File: src/rtl/hazard_scoreboard.sv
// rtl/hazard_scoreboard.sv - load-use hazard detector with multi-cycle stall hold and stall statistics
module hazard_scoreboard #(
    parameter int ADDR_W   = 5,
    parameter int LOAD_LAT = 1,
    parameter int STAT_W   = 16
) (
    input  logic              clk,
    input  logic              rst,
    input  logic [ADDR_W-1:0] Rs_addr,
    input  logic [ADDR_W-1:0] Rt_addr,
    input  logic              Rs_used,
    input  logic              Rt_used,
    input  logic [ADDR_W-1:0] Rt_addr_IE,
    input  logic              MemRead_IE,
    input  logic              Flush,
    output logic              stall,
    output logic              IF_ID_Write,
    output logic              PCWrite,
    output logic [3:0]        stall_cnt,
    output logic [STAT_W-1:0] stall_total
);

    typedef enum logic {
        IDLE = 1'b0,
        HOLD = 1'b1
    } state_t;

    // The first bubble is issued combinationally from IDLE, so HOLD covers the rest.
    localparam logic [3:0] HOLD_INIT = 4'(LOAD_LAT - 1);

    state_t      state;
    state_t      state_nxt;
    logic [3:0]  cnt_nxt;
    logic        hit;

    assign hit = MemRead_IE && (Rt_addr_IE != '0) &&
                 ((Rs_used && (Rt_addr_IE == Rs_addr)) ||
                  (Rt_used && (Rt_addr_IE == Rt_addr)));

    // State and remaining-stall counter register.
    always_ff @(posedge clk) begin
        if (rst) begin
            state     <= IDLE;
            stall_cnt <= 4'd0;
        end else begin
            state     <= state_nxt;
            stall_cnt <= cnt_nxt;
        end
    end

    // Next-state and stall decode; reset and flush both release the pipeline immediately.
    always_comb begin
        state_nxt = state;
        cnt_nxt   = stall_cnt;
        stall     = 1'b0;
        if (rst) begin
            state_nxt = IDLE;
            cnt_nxt   = 4'd0;
        end else if (Flush) begin
            state_nxt = IDLE;
            cnt_nxt   = 4'd0;
        end else if (state == HOLD) begin
            stall = 1'b1;
            if (stall_cnt <= 4'd1) begin
                state_nxt = IDLE;
                cnt_nxt   = 4'd0;
            end else begin
                cnt_nxt = stall_cnt - 4'd1;
            end
        end else if (hit) begin
            stall = 1'b1;
            if (LOAD_LAT > 1) begin
                state_nxt = HOLD;
                cnt_nxt   = HOLD_INIT;
            end
        end
    end

    assign IF_ID_Write = !stall;
    assign PCWrite     = !stall;

    // Saturating count of cycles in which a bubble was inserted.
    always_ff @(posedge clk) begin
        if (rst) begin
            stall_total <= '0;
        end else if (stall && (stall_total != {STAT_W{1'b1}})) begin
            stall_total <= stall_total + 1'b1;
        end
    end

endmodule

File: config.mk
export PLATFORM = ihp-sg13g2
export DESIGN_NAME = hazard_scoreboard
export DESIGN_NICKNAME = d
export VERILOG_FILES = /design/src/rtl/hazard_scoreboard.sv
export SDC_FILE = /design/constraint.sdc
export NUM_CORES = 1
export LEC_CHECK = 0
export BUFFER_PORTS_ARGS = -buffer_cell sg13g2_buf_4
export CORE_MARGIN = 20
export CORE_UTILIZATION = 57
export DETAILED_ROUTE_END_ITERATION = 6
export PLACE_DENSITY = 0.89
export SYNTH_ARGS = -nofsm -noshare
export SYNTH_HDL_FRONTEND = slang
export SYNTH_SLANG_ARGS = --single-unit
File: constraint.sdc
create_clock -name clk -period 4 [get_ports clk]
set_input_delay 0.8 -clock clk [delete_from_list [all_inputs] [get_ports clk]]
set_output_delay 0.8 -clock clk [all_outputs]
set_load 0.01 [all_outputs]
==> out/metrics.yaml <==
outcome:
  status: "finished, final reports clean"
cells_and_area:
  nFillCells: 158
  multi_input_area_sq_um: 1217
  ff_latch_area_sq_um: 1029
  nets: 249
  drive_above_1_share_pct: 23.58
  syn_to_final_growth_pct: 33.18
  insertedDiodeCount: 0
floorplan:
  dieWidth_um: 105.3
  nWellTaps: 0
  boundaryPins: 44
  start_util_pct: 61.94
  fp.coreArea_sq_um: 3919
  dieHeight_um: 105.3
  row_count: 16
  dieArea_sq_um: 11080
setup_path:
  cp_num_buf_inv: 3
  critPathSlowestCell: "o21ai_1"
  cp_cell_sequence: "buf_4 > xor2_1 > nor4_2 > a22oi_1 > o21ai_1 > nand2_2 > inv_4 > buf_4"
  path_delay_family: "compound AO/OA/AOI/OAI gates"
  cp-end-kind: "output pin"
  worstSetupPathType: "primary input to output pin"
  critPathRequiredTime_ns: 3.20
  cp_max_fo: 6
  path_common_cell: "buf_4"
  path_depth: 8
  max_stage_delay_ns: 0.23
  cp.arrival_ns: 1.76
  r2r_cells: 7
  start_kind: "primary input"
grt:
  gr-total-overflow: 0
  grt_pass1_vias: 1315
  grt_pass1_wl_um: 8503
  grt_max_degree: 9
  track_usage_pct: 7.179
  antenna_found_initial: 0
route:
  vias: 1305
  ant_nets: 0
  wl_um: 5227
  avgRoutedWirePerCell_um: 22.83
  route.detailed.drc: 0
  drtPass1Iterations: 4
  vias_per_cell: 5.699
  drt_iter0_markers: 118
sta:
  finalSetupViolations: 0
  worst_pin_slew_ns: 0.2838
  hold_viol_final: 0
  worst_hold_slack_ns: 0.3009
  slew_headroom_pct: 88.68
  setup_ws_ns: 1.437
  rsz0062_at_grt: "false"
  drv_fanout: 0
  fin_worst_skew_ns: 0.01042
  finalCritPeriodShare_pct: 64.08
  tns_ns: 0
  max_freq_ghz: 0.3901
  min_period_ns: 2.563
  drv_slew: 0
clock_tree:
  cts_hold_buf: 0
  h-tree-depth: 2
  clk_pin_slew_ns: 0.07
  post-cts-setup-buffers: 0
  cts_tree: "built"
  cts_resized: 0
  root_buffer: "buf_2"
  clock_latency_ns: 0.20
  clock_path_buffers: 2
  cts_sinks: 21
  cts_buffers: 5
placement:
  dp.final_hpwl_um: 4437
  pre_cts_ws_ns: 1.456
  port_buffers: 43
  place_congestion: 0.4951
job:
  drv_cap: 0
yosys:
  ys_ff_latch: 21
  synth_top_area_cell: "dfrbpq_1"
  synth.top_cell.area_share_pct: 42.38
  yosysMostFrequentCell: "dfrbpq_1"
  synthesis.area_sq_um: 2428
  ys_top_cells_by_area: "dfrbpq_1 (42%), a21oi_1 (5.2%), xor2_1 (4.8%)"
  synth_common_cells: "dfrbpq_1 (21), inv_1 (16), a21oi_1 (14)"
  synthFlopType: "dfrbpq_1"
  yosys.cell_types.count: 33
  seq_area_frac_synth_pct: 42.38
  yosys_warnings: 1
  syn_avg_cell_area_sq_um: 15.36
  synth_cells: 158
worst_hold_path:
  hp-class: "flip-flop to flip-flop"
  whs_path_depth: 2
power:
  p_total_w: 0.0003827
  powerDensity_nw_per_um2: 118.4
  ir_drop_mv: 0.7838
  p_leak_nw: 65.00
where the power goes:
part           switching (W)  internal (W)
Combinational      0.0000133     0.0000151
Clock              0.0000453     0.0000272
Sequential       0.000000102      0.000282
cell families (layout without fill, tap and decap cells):
group                  count (synthesis)  in the layout  synth area share, %
AND/OR/NAND/NOR                       71             71                29.52
XOR/XNOR                              10             10                5.979
other                                  1             21               0.2990
flip-flops                            21             21                42.38
buffers and inverters                 24             75                7.175
AO/OA/AOI/OAI                         27             27                11.66
multiplexers                           4              4                2.990
worst min-delay path, cell delays in order (launching register included):
cell and delay [ns]:
dfrbpq_1 0.20, nand2_1 0.04, nor2_1 0.03
cells in the final DEF, fill, tap and decap left out:
cell type  Yosys  final
a21o_1         7      7
a21oi_1       14     14
a221oi_1       2      2
a22oi_1        1      1
and2_1         3      3
and3_1         4      4
and3_2         1      1
and4_1         4      4
buf_1          4      7
buf_2          1      5
buf_4          1     43
dfrbpq_1      21     21
inv_1         16     19
inv_4          1      1
mux2_1         4      4
nand2_1        2      2
nand2_2        1      1
nand2b_1       3      3
nand3_1       11     11
nand4_1        8      8
nor2_1        12     12
nor2_2         1      1
nor2b_1        1      1
nor3_1        11     11
nor4_1         2      2
nor4_2         2      2
o21ai_1        3      3
or2_1          3      3
or4_1          2      2
tiehi          1     21
xnor2_1        2      2
xor2_1         8      8
sequential cells by signal, summed over array words and instances (netlist names):
| register | cells |
|---|---|
| state | 1 |
| stall_total | 16 |
| stall_cnt | 4 |
final timing paths:
kind	to	startpoint	slack (ns)
worst min register to register	state	state	0.30
worst min-delay path	state	state	0.30
worst max-delay path	stall	Rt_addr_IE[1]	1.44
worst max register to register	stall_total[2]	stall_total[0]	2.48
layer usage:
layer   wire length [um]  GRT usage, %
Metal2              3143         20.73
Metal3              1929         9.529
Metal4               148             0
Metal5                 6             0
per-stage QoR:
stage                     util (%)  std cells  instance area, sq um
final                        82.50        229                  3233
after global routing         82.50        229                  3233
after CTS                    82.50        229                  3233
after detailed placement     80.93        221                  3172
after global placement       80.93        221                  3172
after floorplan                  -        178                  2573
cell type report:
cell class / instances / area share, %
clock buffer: 5 / 1.403
clock inverter: 3 / 0.5051
inverter: 17 / 3.030
multi-input combinational: 112 / 37.65
sequential: 21 / 31.82
tie: 21 / 4.714
timing repair buffer: 50 / 20.88
(Power assumes the default switching activity.)
